--- src/rtl/cpu_pkg.sv ---
// Shared encodings for the mini-CPU control sequencer: opcodes, FSM states,
// ALU operation codes and instruction field positions.
package cpu_pkg;

    localparam int OP_MSB = 7;
    localparam int OP_LSB = 5;
    localparam int RD_MSB = 4;
    localparam int RD_LSB = 3;
    localparam int RS_MSB = 2;
    localparam int RS_LSB = 1;

    typedef logic [2:0] opcode_t;

    localparam opcode_t OP_ADD  = 3'b000;
    localparam opcode_t OP_SUB  = 3'b001;
    localparam opcode_t OP_AND  = 3'b010;
    localparam opcode_t OP_OR   = 3'b011;
    localparam opcode_t OP_LD   = 3'b100;
    localparam opcode_t OP_ST   = 3'b101;
    localparam opcode_t OP_BEQZ = 3'b110;
    localparam opcode_t OP_HALT = 3'b111;

    localparam logic [1:0] ALU_ADD = 2'b00;
    localparam logic [1:0] ALU_SUB = 2'b01;
    localparam logic [1:0] ALU_AND = 2'b10;
    localparam logic [1:0] ALU_OR  = 2'b11;

    typedef enum logic [2:0] {
        S_FETCH  = 3'd0,
        S_DECODE = 3'd1,
        S_EXEC   = 3'd2,
        S_MEM    = 3'd3,
        S_WB     = 3'd4,
        S_HALT   = 3'd5
    } state_t;

    // ALU opcodes share the top bit 0, so their low bits double as the ALU code.
    function automatic logic is_alu_op(opcode_t op);
        return (op[2] == 1'b0);
    endfunction

    function automatic logic is_mem_op(opcode_t op);
        return (op == OP_LD) || (op == OP_ST);
    endfunction

endpackage

--- src/rtl/cpu_ctrl_seq_if.sv ---
// Control bus between the sequencer (master) and the datapath (slave).
// CPU_CTRL_PERF_EN adds the cycle_cnt/instret performance counter outputs.
interface cpu_ctrl_seq_if;
    logic [7:0] instr;
    logic       rd1_zero;
    logic       mem_ready;
    logic       ir_load;
    logic       pc_en;
    logic       pc_sel;
    logic       reg_we;
    logic       wb_sel;
    logic [1:0] alu_op;
    logic       mem_req;
    logic       mem_we;
    logic       mdr_load;
    logic       halted;
    logic [2:0] state_out;
`ifdef CPU_CTRL_PERF_EN
    logic [15:0] cycle_cnt;
    logic [15:0] instret;

    modport master (
        input  instr, rd1_zero, mem_ready,
        output ir_load, pc_en, pc_sel, reg_we, wb_sel, alu_op,
               mem_req, mem_we, mdr_load, halted, state_out,
               cycle_cnt, instret
    );
    modport slave (
        output instr, rd1_zero, mem_ready,
        input  ir_load, pc_en, pc_sel, reg_we, wb_sel, alu_op,
               mem_req, mem_we, mdr_load, halted, state_out,
               cycle_cnt, instret
    );
`else
    modport master (
        input  instr, rd1_zero, mem_ready,
        output ir_load, pc_en, pc_sel, reg_we, wb_sel, alu_op,
               mem_req, mem_we, mdr_load, halted, state_out
    );
    modport slave (
        output instr, rd1_zero, mem_ready,
        input  ir_load, pc_en, pc_sel, reg_we, wb_sel, alu_op,
               mem_req, mem_we, mdr_load, halted, state_out
    );
`endif
endinterface

--- src/rtl/cpu_ctrl_perf.sv ---
// Free-running performance counters: active cycles and retired instructions.
// Only instantiated when CPU_CTRL_PERF_EN is defined.
module cpu_ctrl_perf (
    input  logic        clk,
    input  logic        reset,
    input  logic        cnt_en_i,
    input  logic        ret_en_i,
    output logic [15:0] cycle_cnt_o,
    output logic [15:0] instret_o
);
    logic [15:0] cycle_q, cycle_d;
    logic [15:0] instret_q, instret_d;

    // Both counters wrap naturally at 16 bits.
    always_comb begin
        cycle_d   = cnt_en_i ? cycle_q + 16'd1 : cycle_q;
        instret_d = ret_en_i ? instret_q + 16'd1 : instret_q;
    end

    always_ff @(posedge clk or posedge reset) begin
        if (reset) begin
            cycle_q   <= '0;
            instret_q <= '0;
        end else begin
            cycle_q   <= cycle_d;
            instret_q <= instret_d;
        end
    end

    assign cycle_cnt_o = cycle_q;
    assign instret_o   = instret_q;
endmodule

--- src/rtl/cpu_ctrl_seq.sv ---
// Multi-cycle control FSM for the 8-bit mini CPU (FETCH/DECODE/EXEC/MEM/WB/HALT).
// CPU_CTRL_PERF_EN adds cycle and retired-instruction counters via cpu_ctrl_perf.
module cpu_ctrl_seq
    import cpu_pkg::*;
(
    input  logic          clk,
    input  logic          reset,
    cpu_ctrl_seq_if.master bus
);
    state_t  state_q, state_d;
    opcode_t op;

    assign op = bus.instr[OP_MSB:OP_LSB];

    // Register fields are consumed by the datapath, not by the sequencer.
    logic unused_fields;
    assign unused_fields = ^bus.instr[RD_MSB:0];

    always_ff @(posedge clk or posedge reset) begin
        if (reset) state_q <= S_FETCH;
        else       state_q <= state_d;
    end

    always_comb begin
        state_d      = state_q;
        bus.ir_load  = 1'b0;
        bus.pc_en    = 1'b0;
        bus.pc_sel   = 1'b0;
        bus.reg_we   = 1'b0;
        bus.wb_sel   = 1'b0;
        bus.alu_op   = ALU_ADD;
        bus.mem_req  = 1'b0;
        bus.mem_we   = 1'b0;
        bus.mdr_load = 1'b0;
        bus.halted   = 1'b0;

        case (state_q)
            S_FETCH: state_d = S_DECODE;
            S_DECODE: begin
                if (op == OP_HALT)     state_d = S_HALT;
                else if (is_mem_op(op)) state_d = S_MEM;
                else                   state_d = S_EXEC;
            end
            S_EXEC:  state_d = is_alu_op(op) ? S_WB : S_FETCH;
            S_MEM: begin
                if (bus.mem_ready) state_d = (op == OP_LD) ? S_WB : S_FETCH;
            end
            S_WB:    state_d = S_FETCH;
            S_HALT:  state_d = S_HALT;
            default: state_d = S_FETCH;
        endcase

        // Enables are masked during reset so nothing fires while state is forced.
        if (!reset) begin
            case (state_q)
                S_FETCH: bus.ir_load = 1'b1;
                S_EXEC: begin
                    if (is_alu_op(op)) begin
                        bus.alu_op = op[1:0];
                    end else if (op == OP_BEQZ) begin
                        bus.pc_en  = 1'b1;
                        bus.pc_sel = bus.rd1_zero;
                    end
                end
                S_MEM: begin
                    bus.mem_req = 1'b1;
                    bus.mem_we  = (op == OP_ST);
                    if (bus.mem_ready) begin
                        if (op == OP_LD)      bus.mdr_load = 1'b1;
                        else if (op == OP_ST) bus.pc_en    = 1'b1;
                    end
                end
                S_WB: begin
                    bus.reg_we = 1'b1;
                    bus.wb_sel = (op == OP_LD);
                    bus.pc_en  = 1'b1;
                end
                S_HALT:  bus.halted = 1'b1;
                default: ;
            endcase
        end
    end

    assign bus.state_out = state_q;

`ifdef CPU_CTRL_PERF_EN
    cpu_ctrl_perf u_perf (
        .clk         (clk),
        .reset       (reset),
        .cnt_en_i    (state_q != S_HALT),
        .ret_en_i    (bus.pc_en),
        .cycle_cnt_o (bus.cycle_cnt),
        .instret_o   (bus.instret)
    );
`endif
endmodule
--- src/flat_wrapper.sv ---
// flat-port wrapper written by rule: the top's interface ports become plain ports
module cpu_ctrl_seq_flat import cpu_pkg::*;
  (clk, reset, bus_instr, bus_rd1_zero, bus_mem_ready, bus_ir_load, bus_pc_en, bus_pc_sel, bus_reg_we, bus_wb_sel, bus_alu_op, bus_mem_req, bus_mem_we, bus_mdr_load, bus_halted, bus_state_out);
  cpu_ctrl_seq_if bus_i ();
  input  logic clk;
  input  logic reset;
  input wire logic [$bits(bus_i.instr)-1:0] bus_instr;
  input wire logic [$bits(bus_i.rd1_zero)-1:0] bus_rd1_zero;
  input wire logic [$bits(bus_i.mem_ready)-1:0] bus_mem_ready;
  output wire logic [$bits(bus_i.ir_load)-1:0] bus_ir_load;
  output wire logic [$bits(bus_i.pc_en)-1:0] bus_pc_en;
  output wire logic [$bits(bus_i.pc_sel)-1:0] bus_pc_sel;
  output wire logic [$bits(bus_i.reg_we)-1:0] bus_reg_we;
  output wire logic [$bits(bus_i.wb_sel)-1:0] bus_wb_sel;
  output wire logic [$bits(bus_i.alu_op)-1:0] bus_alu_op;
  output wire logic [$bits(bus_i.mem_req)-1:0] bus_mem_req;
  output wire logic [$bits(bus_i.mem_we)-1:0] bus_mem_we;
  output wire logic [$bits(bus_i.mdr_load)-1:0] bus_mdr_load;
  output wire logic [$bits(bus_i.halted)-1:0] bus_halted;
  output wire logic [$bits(bus_i.state_out)-1:0] bus_state_out;
  assign bus_i.instr = bus_instr;
  assign bus_i.rd1_zero = bus_rd1_zero;
  assign bus_i.mem_ready = bus_mem_ready;
  assign bus_ir_load = bus_i.ir_load;
  assign bus_pc_en = bus_i.pc_en;
  assign bus_pc_sel = bus_i.pc_sel;
  assign bus_reg_we = bus_i.reg_we;
  assign bus_wb_sel = bus_i.wb_sel;
  assign bus_alu_op = bus_i.alu_op;
  assign bus_mem_req = bus_i.mem_req;
  assign bus_mem_we = bus_i.mem_we;
  assign bus_mdr_load = bus_i.mdr_load;
  assign bus_halted = bus_i.halted;
  assign bus_state_out = bus_i.state_out;
  cpu_ctrl_seq u_core (.clk(clk), .reset(reset), .bus(bus_i));
endmodule
--- config.mk ---
export PLATFORM = ihp-sg13g2
export DESIGN_NAME = cpu_ctrl_seq_flat
export DESIGN_NICKNAME = d
export VERILOG_FILES = /design/src/rtl/cpu_pkg.sv /design/src/rtl/cpu_ctrl_seq_if.sv /design/src/rtl/cpu_ctrl_perf.sv /design/src/rtl/cpu_ctrl_seq.sv /design/src/flat_wrapper.sv
export SDC_FILE = /design/constraint.sdc
export NUM_CORES = 1
export LEC_CHECK = 0
export ABC_CLOCK_PERIOD_IN_PS = 970
export BUFFER_PORTS_ARGS = -buffer_cell sg13g2_buf_4
export CAP_MARGIN = 0
export CELL_PAD_IN_SITES_DETAIL_PLACEMENT = 1
export CELL_PAD_IN_SITES_GLOBAL_PLACEMENT = 1
export CORE_AREA = 22 22 85 88
export DETAILED_ROUTE_END_ITERATION = 8
export DIE_AREA = 0 0 107 110
export GPL_TIMING_DRIVEN = 0
export PLACE_DENSITY_LB_ADDON = 0.05
export SKIP_CTS_REPAIR_TIMING = 1
export SLEW_MARGIN = 10
export SYNTH_ARGS = -nofsm -noshare
export SYNTH_HDL_FRONTEND = slang
export SYNTH_SLANG_ARGS = --single-unit
--- constraint.sdc ---
create_clock -name clk -period 0.97 [get_ports clk]
set_input_delay 0.0485 -clock clk [delete_from_list [all_inputs] [get_ports clk]]
set_output_delay 0.0485 -clock clk [all_outputs]
set_load 0.01 [all_outputs]
Yosys cells after proc, flatten, opt, wreduce, memory -nomap -nowiden:

Index checks and enable logic that the tools add are counted.

* equal/unequal tests: 10
* mux-type cells: 36
* reductions and logical operators: 2

Operator list (number)
* two-way mux 1 bit: 27
* equality test 3 bit (second input constant): 6
* one-hot mux 3 bit (5 select lines): 1
* two-way mux 3 bit: 4
* equality test 3 x 2 -> 1 bit (second input constant): 2
* two-way mux 2 bit: 3
* equality test 3 x 1 -> 1 bit (second input constant): 1
* zero test 3 bit: 1
* one-hot mux 1 bit (3 select lines): 1
* != test 2 bit (second input constant): 1
* logical OR 1 bit: 1

* word-level logic and storage cells: 49
* register bits after elaboration: 3
* output and inout port bits: 14

Logic depth before layout (Yosys ltp):

Gate-level depths: netlist of the first run.

* depth in word-level cells: 6
* mapped depth: 3
* mapped depth without buffers: 3

Least setup slack after synthesis of the first run:

Ideal clock, no wire load.

* path kind: reg-to-output
* start point: reg u_core.state_q[2], in the netlist u_core.bus.state_out[2]
* end point: out bus_pc_en
* data required time: 0.922 ns
* buffers on the path: 0
* stages on the path, launching flop included: 4
* setup slack: 0.235 ns
* arrival: 0.687 ns
* cells stage by stage: dfrbpq_1 -> or2_2 -> or4_1 -> nand3_1

* cells in the longest elaborated chain, start to end: 3

RTL lines
* start, declared: line cpu_ctrl_seq.sv:10 `state_t state_q, state_d;`
* start signal, assigned: line cpu_ctrl_seq.sv:21 `else state_q <= state_d;`
* equality test 3 bit / equality test 3 x 2 -> 1 bit (equally long branches): line cpu_ctrl_seq.sv:55 `case (state_q)`
* one-hot mux 1 bit (3 select lines) (*): line cpu_ctrl_seq.sv:55
* two-way mux 1 bit (*): line cpu_ctrl_seq.sv:54 `if (!reset) begin`
* end, declared: line flat_wrapper.sv:11 `output wire logic [$bits(bus_i.pc_en)-1:0] bus_pc_en;`

Every way passes the cells marked *; elsewhere a longest branch is shown, timed or not.

Worst setup path in the final report of the first run:

Ends and elaborated chain as after synthesis.

==> results of run 1 <==
[worst max-delay path: stages, from the launching register on]
cell      delay [ns]
dfrbpq_2        0.19
buf_8           0.08
or2_2           0.14
or4_1           0.22
nand3_1         0.07
buf_4           0.10
[placed cells by master (no fill, tap or decap), drive strengths merged]
master / n
nand2b: 6
nor3: 5
or2: 5
buf: 28
a21o: 1
dfrbpq: 3
or4: 2
nand3: 2
nand3b: 2
inv: 11
or3: 1
a21oi: 2
nor2: 4
nand2: 2
nor4: 2
o21ai: 2
[logic make-up (layout without fill, tap and decap cells)]
logic type             count (synthesis)  count (layout)  share of synthesized area
and+or+nand+nor                       31              31                      0.549
AOI/OAI and AO/OA                      5               5                     0.0882
buffers and inverters                 10              39                     0.0980
DFF                                    3               3                      0.265
[final cells by class]
class / instances / area [um2] / area share
Timing Repair Buffer: 25 / 359 / 0.372
Clock inverter: 1 / 5.44 / 0.00564
Multi-Input combinational cell: 36 / 368 / 0.382
Inverter: 10 / 54.4 / 0.0564
Clock buffer: 3 / 27.2 / 0.0282
Sequential cell: 3 / 151 / 0.156
[routing by layer]
| layer | track usage | vias to the layer above | wire length, um |
|---|---|---|---|
| Metal2 | 0.0580 | 183 | 1020 |
| Metal3 | 0.0376 | 4 | 920 |
| Metal1 | - | 220 | - |
| Metal4 | 0 | 0 | 14 |
| Metal5 | 0 | - | 0 |
[power by group through the flow]
| stage | combinational [W] | sequential (W) | clock, W |
|---|---|---|---|
| floorplan | 0.000172 | 0.000319 | 0 |
| global placement | 0.000369 | 0.000346 | 0 |
| detailed placement | 0.000420 | 0.000293 | 0 |
| CTS | 0.000427 | 0.000292 | 0.000108 |
| global route | 0.000546 | 0.000314 | 0.000119 |
| finish | 0.000496 | 0.000305 | 0.000107 |
[path summary, 6_finish.rpt]
check	to	slack, ns	depth (start not counted)
setup / recovery	bus_pc_en	-0.01	5
hold / removal	u_core.bus.state_out[1]	0.15	4
setup reg to reg	u_core.bus.state_out[2]	0.16	3
hold reg to reg	u_core.bus.state_out[1]	0.36	2
max in group asynchronous	u_core.bus.state_out[0]	0.78	2
min in group asynchronous	u_core.bus.state_out[1]	0.16	2
[stage by stage]
| step | setup slack (ns) | setup TNS [ns] | util | hold slack [ns] | std cells |
|---|---|---|---|---|---|
| finish | -0.0102 | -0.0104 | 0.239 | 0.146 | 78 |
| global route | -0.0682 | -0.366 | 0.239 | 0.158 | 78 |
| CTS | -0.131 | -0.708 | 0.221 | 0.147 | 75 |
| detailed placement | 0.0299 | 0 | 0.213 | 0.290 | 71 |
| global placement | 0.0555 | 0 | 0.209 | 0.293 | 69 |
| floorplan | 0.235 | 0 | - | 0.136 | 49 |
==> impl_metrics.csv, run 1 <==
group,metric,value,unit
synthesis,synth_nets,61,
routing,via_count,407,
routing,firstDrtPassIters,4,
finish,final_nets,91,
timing,min_period,0.980,ns
critical_path,crit_arrival,0.93,ns
timing,max_freq,1.02,GHz
floorplanning,die-area,0.0118,mm2
grt,grt_max_degree,9,
power_and_ir_drop,power.density,941,mW/mm2
status,run_status,"complete, but fails checks",
routing,detail-route-antenna-nets,0,
synthesis,ys.flop_type,"dfrbpq_1",
cts,cts_root_buf,"buf_2",
finish,syn2layout_area_growth,73.9,%
power_and_ir_drop,p_int,0.000603,W
synthesis,ys_warn_count,1,
cts,clk_pin_slew,0.03,ns
grt,overflow,0,
timing,tightest_slew,0.154,ns
finish,drive_above_1_share,0.423,
floorplanning,start_util,0.137,
synthesis,syn_area,555,um2
synthesis,yosysMostFrequentCell,"inv_1",
timing,rsz0062_at_grt,"yes",
power_and_ir_drop,pwr-share-comb,0.546,
finish,fillerInstances,321,
timing,setup_viol,2,
power_and_ir_drop,p_total,0.000908,W
timing,timing.slew.headroom,0.938,
routing,dr.first_iter.drc_count,14,
synthesis,yosysTopAreaCell,"dfrbpq_1",
grt,grt_pass1_wl,2790,um
status,failed_checks,"negative setup slack",
synthesis,netlist_instances,49,
cts,htreeDepth,1,
synthesis,synth_cell_types,17,
placed_design,io_buffer_count,20,
floorplanning,fp-row-count,17,
critical_path,path_max_fanout,5,
routing,drc,0,
power_and_ir_drop,p_switching,0.000305,W
finish,stdcell_area,965,um2
critical_path,worstSetupPathType,"flip-flop to output pin",
timing,skew,0.00352,ns
synthesis,synth-seq-area-share,0.265,
synthesis,synthTopCellsByArea,"dfrbpq_1 (26%), inv_1 (9.8%), nand2b_1 (9.8%), nor3_1 (8.2%), or2_2 (5.9%)",
floorplanning,io_pins,26,
power_and_ir_drop,sw_frac_of_total,0.336,
floorplanning,well_tap_count,0,
floorplanning,dieHeight,110,um
hold_path,hold_start,"bus_mem_ready",
routing,drt-vias-per-instance,5.22,
placed_design,dp_hpwl,1580,um
synthesis,synthTopCellsByCount,"inv_1 (10), nand2b_1 (6), nor3_1 (5)",
cts,clockBufferDepth,2,
timing,finalHoldViolCount,0,
finish,antenna_cells,0,
synthesis,syn_avg_cell_area,11.3,um2
power_and_ir_drop,max-vdd-ir-drop,0.00141,V
synthesis,synth_top_area_share,0.265,
cts,clock_latency,0.14,ns
timing,setup_ws,-0.0102,ns
timing,finalMaxSlewViolations,0,
finish,largest_reg_flops,3,
hold_path,hold_class,"primary input to flip-flop",
power_and_ir_drop,p_clk_frac,0.118,
critical_path,cp-end-kind,"output pin",
critical_path,start_kind,"flip-flop",
timing,fin_crit_sh,1.01,
cts,cts_tree,"done",
grt,grt_pass1_vias,417,
routing,wl_per_cell,25.0,um
routing,wirelength,1950,um
floorplanning,coreArea,0.00404,mm2
cts,clock_sinks,3,
floorplanning,die_w,107,um
power_and_ir_drop,pwr-share-seq,0.336,
job,max-cap-violations,0,
critical_path,r2r_start,"u_core.bus.state_out[0]",
cts,cts_made_buffers,3,
timing,drv_fanout,0,
critical_path,cp_data_required_time,0.92,ns
power_and_ir_drop,p_leak,190,nW
synthesis,synth_seq_cells,3,
grt,grt_usage,0.0234,
critical_path,worstSetupStartpoint,"u_core.bus.state_out[2]",
grt,antenna_found_initial,0,
placed_design,placed_area,860,um2
placed_design,gp_congestion,0.491,
Power figures use the tool's default switching activity.
==> inputs of run 2 (changes only) <==
--- a/config.mk
+++ b/config.mk
@@ -19,4 +19,5 @@
 export SLEW_MARGIN = 10
 export SYNTH_ARGS = -nofsm -noshare
 export SYNTH_HDL_FRONTEND = slang
+export SYNTH_HIERARCHICAL = 1
 export SYNTH_SLANG_ARGS = --single-unit
==> run 2 against run 1 <==
The flow still finishes with violations (negative setup slack). Combinational power rose by 14%. Non-clock buffer count increased by 11. Core utilization increased by 3.1 points. Final cell count increased by 9.0%. Die area is the same. Sequential cell count is the same. Critical endpoint is now bus_mem_we. Largest power group unchanged. Highest routed layer is now Metal3.
==> impl_metrics.csv, run 2 <==
group,metric,value,unit
placed_design,placed_area,884,um2
critical_path,cpMaxStageDelayCell,"dfrbpq_2",
status,run_status,"complete, but fails checks",
finish,antenna_cells,0,
timing,finalHoldViolCount,0,
timing,drv_fanout,0,
finish,final_nets,98,
synthesis,synth_comb_area_leader,"simple AND/OR/NAND/NOR gates",
timing,setup_ws,-0.0625,ns
grt,antenna_found_initial,0,
floorplanning,start_util,0.143,
grt,overflow,0,
placed_design,gp_congestion,0.482,
finish,syn2layout_area_growth,88.1,%
synthesis,synth_compound_area_frac,0.0688,
routing,drc,0,
finish,fillerInstances,325,
floorplanning,die_w,107,um
cts,cts_tree,"done",
floorplanning,fp-row-count,17,
floorplanning,io_pins,26,
critical_path,worstSetupPathType,"flip-flop to output pin",
hold_path,hold_class,"primary input to flip-flop",
routing,via_count,420,
timing,setup_tns,-0.0712,ns
floorplanning,dieHeight,110,um
synthesis,netlist_instances,46,
placed_design,io_buffer_count,20,
critical_path,crit_arrival,0.98,ns
finish,mostFrequentLayoutCells,"buf_4 (19), buf_1 (13), inv_1 (6), buf_8 (4)",
floorplanning,die-area,0.0118,mm2
critical_path,crit_top_cell,"buf_8",
synthesis,syn_area,579,um2
grt,grt_max_degree,9,
routing,dr.first_iter.drc_count,11,
synthesis,synth-seq-area-share,0.254,
power_and_ir_drop,power.density,885,mW/mm2
finish,finalCoreUtilization,0.269,
cts,cts_root_buf,"buf_2",
power_and_ir_drop,max-vdd-ir-drop,0.00415,V
status,failed_checks,"negative setup slack",
critical_path,path_max_fanout,6,
timing,setup_viol,2,
timing,rsz0062_at_grt,"yes",
routing,firstDrtPassIters,2,
synthesis,yosysMostFrequentCell,"inv_1",
cts,htreeDepth,1,
finish,stdcell_area,0.00109,mm2
finish,largest_reg_flops,3,
grt,grt_pass1_vias,455,
routing,wirelength,2080,um
placed_design,dp_hpwl,1610,um
timing,timing.slew.headroom,0.938,
synthesis,syn_avg_cell_area,12.6,um2
job,max-cap-violations,0,
timing,fin_crit_sh,1.06,
finish,final_common_cell,"buf_4",
critical_path,start_kind,"flip-flop",
cts,cts_made_buffers,3,
cts,clk_pin_slew,0.03,ns
power_and_ir_drop,p_leak,183,nW
timing,min_period,1.03,ns
synthesis,yosys.area_share.simple,0.549,
finish,drive_above_1_share,0.447,
critical_path,cp-end-kind,"output pin",
placed_design,place_ws,-0.0481,ns
critical_path,cp_data_required_time,0.92,ns
floorplanning,coreArea,0.00404,mm2
cts,clock_sinks,3,
cts,clockBufferDepth,2,
timing,skew,0.00151,ns
synthesis,ys.flop_type,"dfrbpq_1",
synthesis,synthTopCellsByArea,"dfrbpq_1 (25%), inv_1 (5.6%), nor4_1 (5.6%), or3_2 (5.0%), or4_1 (5.0%)",
critical_path,cpPeakStageDelay,0.19,ns
synthesis,synth_top_area_share,0.254,
grt,grt_usage,0.0238,
synthesis,ys_warn_count,4,
synthesis,synth_xor_area_frac,0,
critical_path,worstPathCellList,"buf_8 -> nand2b_2 -> buf_8 -> nor3_2 -> and2_1 -> buf_8",
grt,grt_pass1_wl,2960,um
timing,tightest_slew,0.155,ns
synthesis,yosysTopAreaCell,"dfrbpq_1",
timing,finalMaxSlewViolations,0,
floorplanning,well_tap_count,0,
routing,drt-vias-per-instance,4.94,
timing,max_freq,0.969,GHz
synthesis,synth_cell_types,21,
routing,detail-route-antenna-nets,0,
routing,wl_per_cell,24.5,um
synthesis,synth_nets,58,
synthesis,synth_mux_area_frac,0.0314,
power_and_ir_drop,p_total,0.000963,W
cts,clock_latency,0.13,ns
synthesis,synth_seq_cells,3,
run 2: cell types whose count changed after synthesis, moves of 3 or more:
| cell | previous run | this run |
|---|---|---|
| inv_1 | 10 | 6 |
| and2_1 | 0 | 3 |
| nand2b_1 | 6 | 3 |
| or2_2 | 3 | 0 |
run 2: critical path: cells and delay by family, from the launching register on:
kind	cells	cell delay, ns
and+or+nand+nor	3	0.40
buffers and inverters	3	0.26
DFF	1	0.19
run 2: path summary, 6_finish.rpt:
kind / slack, ns / end / startpoint / depth (start not counted)
max: -0.06 / bus_mem_we / u_core/bus.state_out[2] / 6
min: 0.14 / u_core/bus.state_out[1] / bus_mem_ready / 3
max reg2reg: 0.15 / u_core/bus.state_out[2] / u_core/bus.state_out[0] / 5
min reg2reg: 0.41 / u_core/bus.state_out[1] / u_core/bus.state_out[0] / 3
max in group asynchronous: 0.75 / u_core/bus.state_out[0] / reset / 2
min in group asynchronous: 0.19 / u_core/bus.state_out[1] / reset / 2
run 2: layout make-up:
class	instances	area (um2)	share of cell area
timing repair buffer	36	464	0.427
multi-input combinational	36	405	0.372
sequential	3	152	0.140
inverter	6	34.5	0.0317
clock buffer	3	27.2	0.0250
clock inverter	1	5.44	0.00500
run 2: kinds of logic (layout without fill, tap and decap cells):
group,after synthesis,in the layout
flip-flops,3,3
AO/OA/AOI/OAI,4,4
buffers and inverters,7,46
multiplexers,1,1
AND/OR/NAND/NOR,31,31
run 2: where the power goes:
group	switching [W]	internal, W
clock network	0.0000368	0.0000633
registers	0.0000470	0.000251
logic	0.000238	0.000327
total	0.000322	0.000642
run 2: routing by layer:
| metal | track usage | wire length (um) | vias up |
|---|---|---|---|
| Metal5 | 0 | 0 | - |
| Metal4 | 0 | 0 | 0 |
| Metal3 | 0.0357 | 874 | 0 |
| Metal2 | 0.0625 | 1210 | 178 |
| Metal1 | - | - | 242 |
run 2: through the flow:
step	cells	hold slack, ns
2_1_floorplan	46	0.135
3_3_place_gp	66	0.288
3_5_place_dp	68	0.287
4_1_cts	72	0.147
5_1_grt	85	0.145
6_report	85	0.144
==> inputs of run 3 (changes only) <==
--- a/config.mk
+++ b/config.mk
@@ -11,6 +11,7 @@
 export CELL_PAD_IN_SITES_DETAIL_PLACEMENT = 1
 export CELL_PAD_IN_SITES_GLOBAL_PLACEMENT = 1
 export CORE_AREA = 22 22 85 88
+export CTS_BUF_LIST = sg13g2_buf_16
 export DETAILED_ROUTE_END_ITERATION = 8
 export DIE_AREA = 0 0 107 110
 export GPL_TIMING_DRIVEN = 0
==> run 3 against run 2 <==
The flow still finishes with violations (negative setup slack). Sequential cell count stayed put. Fmax grew 1.9%. Setup slack better by 0.019 ns. Clock power rose to 5.4 times the previous value. Die area unchanged. Core utilization grew 2.5 points. First-iteration DRC count is 73% higher. Routed wire length up 2.8%. Sequential power is essentially flat. Non-clock buffer count stayed put. Hold slack improved by 0.022 ns.
==> impl_metrics.csv, run 3 (synthesis results as in run 2) <==
group,metric,value,unit
finish,final_nets,98,
timing,timing.slew.headroom,0.936,
job,max-cap-violations,0,
critical_path,cpMaxStageDelayCell,"dfrbpq_2",
critical_path,r2r_start,"u_core/bus.state_out[0]",
status,failed_checks,"negative setup slack",
cts,htreeDepth,1,
finish,final_cell_count_no_fill,85,
floorplanning,die_w,107,um
grt,grt_pass1_vias,459,
routing,wl_per_cell,25.2,um
placed_design,placed_cells,68,
finish,syn2layout_area_growth,106,%
routing,detail-route-antenna-nets,0,
floorplanning,well_tap_count,0,
critical_path,start_kind,"flip-flop",
finish,largest_reg_flops,3,
critical_path,cpPeakStageDelay,0.18,ns
floorplanning,coreArea,0.00404,mm2
timing,setup_ws,-0.0431,ns
grt,antenna_found_initial,0,
routing,drt-vias-per-instance,5.22,
routing,drc,0,
critical_path,path_max_fanout,6,
timing,drv_fanout,0,
power_and_ir_drop,power.density,1180,mW/mm2
status,run_status,"complete, but fails checks",
finish,seq_area,152,um2
placed_design,gp_congestion,0.482,
timing,skew,0.000594,ns
power_and_ir_drop,p_total,0.00140,W
finish,antenna_cells,0,
placed_design,dp_hpwl,1610,um
cts,clk_pin_slew,0.02,ns
critical_path,cp_data_required_time,0.92,ns
critical_path,crit_arrival,0.96,ns
timing,tightest_slew,0.161,ns
routing,wirelength,2140,um
floorplanning,dieHeight,110,um
floorplanning,start_util,0.143,
hold_path,hold_class,"primary input to flip-flop",
cts,cts_root_buf,"buf_16",
critical_path,r2r_slack,0.15,ns
routing,via_count,444,
finish,drive_above_1_share,0.435,
cts,clockBufferDepth,2,
floorplanning,io_pins,26,
finish,mostFrequentLayoutCells,"buf_4 (19), buf_1 (13), inv_1 (6), buf_8 (4)",
critical_path,worstPathCellList,"buf_8 -> nand2b_2 -> buf_8 -> nor3_2 -> and2_1 -> buf_8",
floorplanning,fp-row-count,17,
critical_path,r2r_cells,5,
routing,firstDrtPassIters,2,
timing,final.hold.worst_slack,0.166,ns
power_and_ir_drop,max-vdd-ir-drop,0.00393,V
routing,dr.first_iter.drc_count,19,
floorplanning,die-area,0.0118,mm2
timing,max_freq,0.987,GHz
critical_path,crit_path_end,"bus_mem_we",
finish,final_common_cell,"buf_4",
critical_path,cp-end-kind,"output pin",
timing,finalHoldViolCount,0,
cts,cts_tree,"done",
cts,clock_sinks,3,
timing,min_period,1.01,ns
timing,setup_viol,1,
grt,grt_pass1_wl,3020,um
timing,fin_crit_sh,1.04,
timing,finalMaxSlewViolations,0,
power_and_ir_drop,p_leak,180,nW
finish,multi_input_area,397,um2
critical_path,worstSetupPathType,"flip-flop to output pin",
timing,rsz0062_at_grt,"yes",
critical_path,crit_top_cell,"buf_8",
critical_path,worstSetupStartpoint,"u_core/bus.state_out[2]",
finish,fillerInstances,320,
cts,cts_made_buffers,3,
critical_path,r2r-end,"u_core/bus.state_out[2]",
grt,grt_max_degree,9,
cts,clock_latency,0.12,ns
grt,overflow,0,
placed_design,io_buffer_count,20,
grt,grt_usage,0.0250,
==> run 3: worst min-delay path by stage <==
| stage | startpoint | end | slack, ns | cells after the start |
|---|---|---|---|---|
| 5_1_grt | bus_mem_ready | u_core/bus.state_out[1] | 0.17 | 3 |
| 3_3_place_gp | bus_mem_ready | u_core/bus.state_out[1] | 0.29 | 3 |
| 4_1_cts | bus_mem_ready | u_core/bus.state_out[1] | 0.16 | 3 |
| 2_1_floorplan | reset | bus_ir_load | 0.13 | 1 |
| 6_report | bus_mem_ready | u_core/bus.state_out[1] | 0.17 | 3 |
| 3_5_place_dp | bus_mem_ready | u_core/bus.state_out[1] | 0.29 | 3 |
==> run 3: area by class of cell <==
| cell class | count | area share |
|---|---|---|
| inverter | 6 | 0.0290 |
| sequential | 3 | 0.128 |
| multi-input combinational | 36 | 0.334 |
| timing repair buffer | 36 | 0.390 |
| clock buffer | 3 | 0.114 |
| clock inverter | 1 | 0.00457 |
==> run 3: stage by stage <==
stage          setup WS [ns]  utilization  setup TNS, ns  cell area, um2
5_1_grt              -0.0972        0.295         -0.238            1190
6_report             -0.0431        0.295        -0.0431            1190
2_1_floorplan          0.200            -              0             579
3_5_place_dp         -0.0481        0.219         -0.137             884
4_1_cts               -0.181        0.254          -1.14            1030
3_3_place_gp          0.0579        0.215              0             869
==> run 3: power breakdown <==
part	internal (W)	switching, W
Combinational	0.000327	0.000239
Clock	0.000451	0.0000862
Sequential	0.000252	0.0000489
==> run 3: worst max-delay path, delay by kind of cell, from the launching register on <==
kind                   cells  cell delay, ns
DFF                        1            0.18
buffers and inverters      3            0.26
and+or+nand+nor            3            0.40
==> run 3: per-layer routing <==
layer | global-route usage | routed length (um)
Metal5 | 0 | 0
Metal4 | 0 | 7
Metal3 | 0.0376 | 919
Metal2 | 0.0654 | 1210
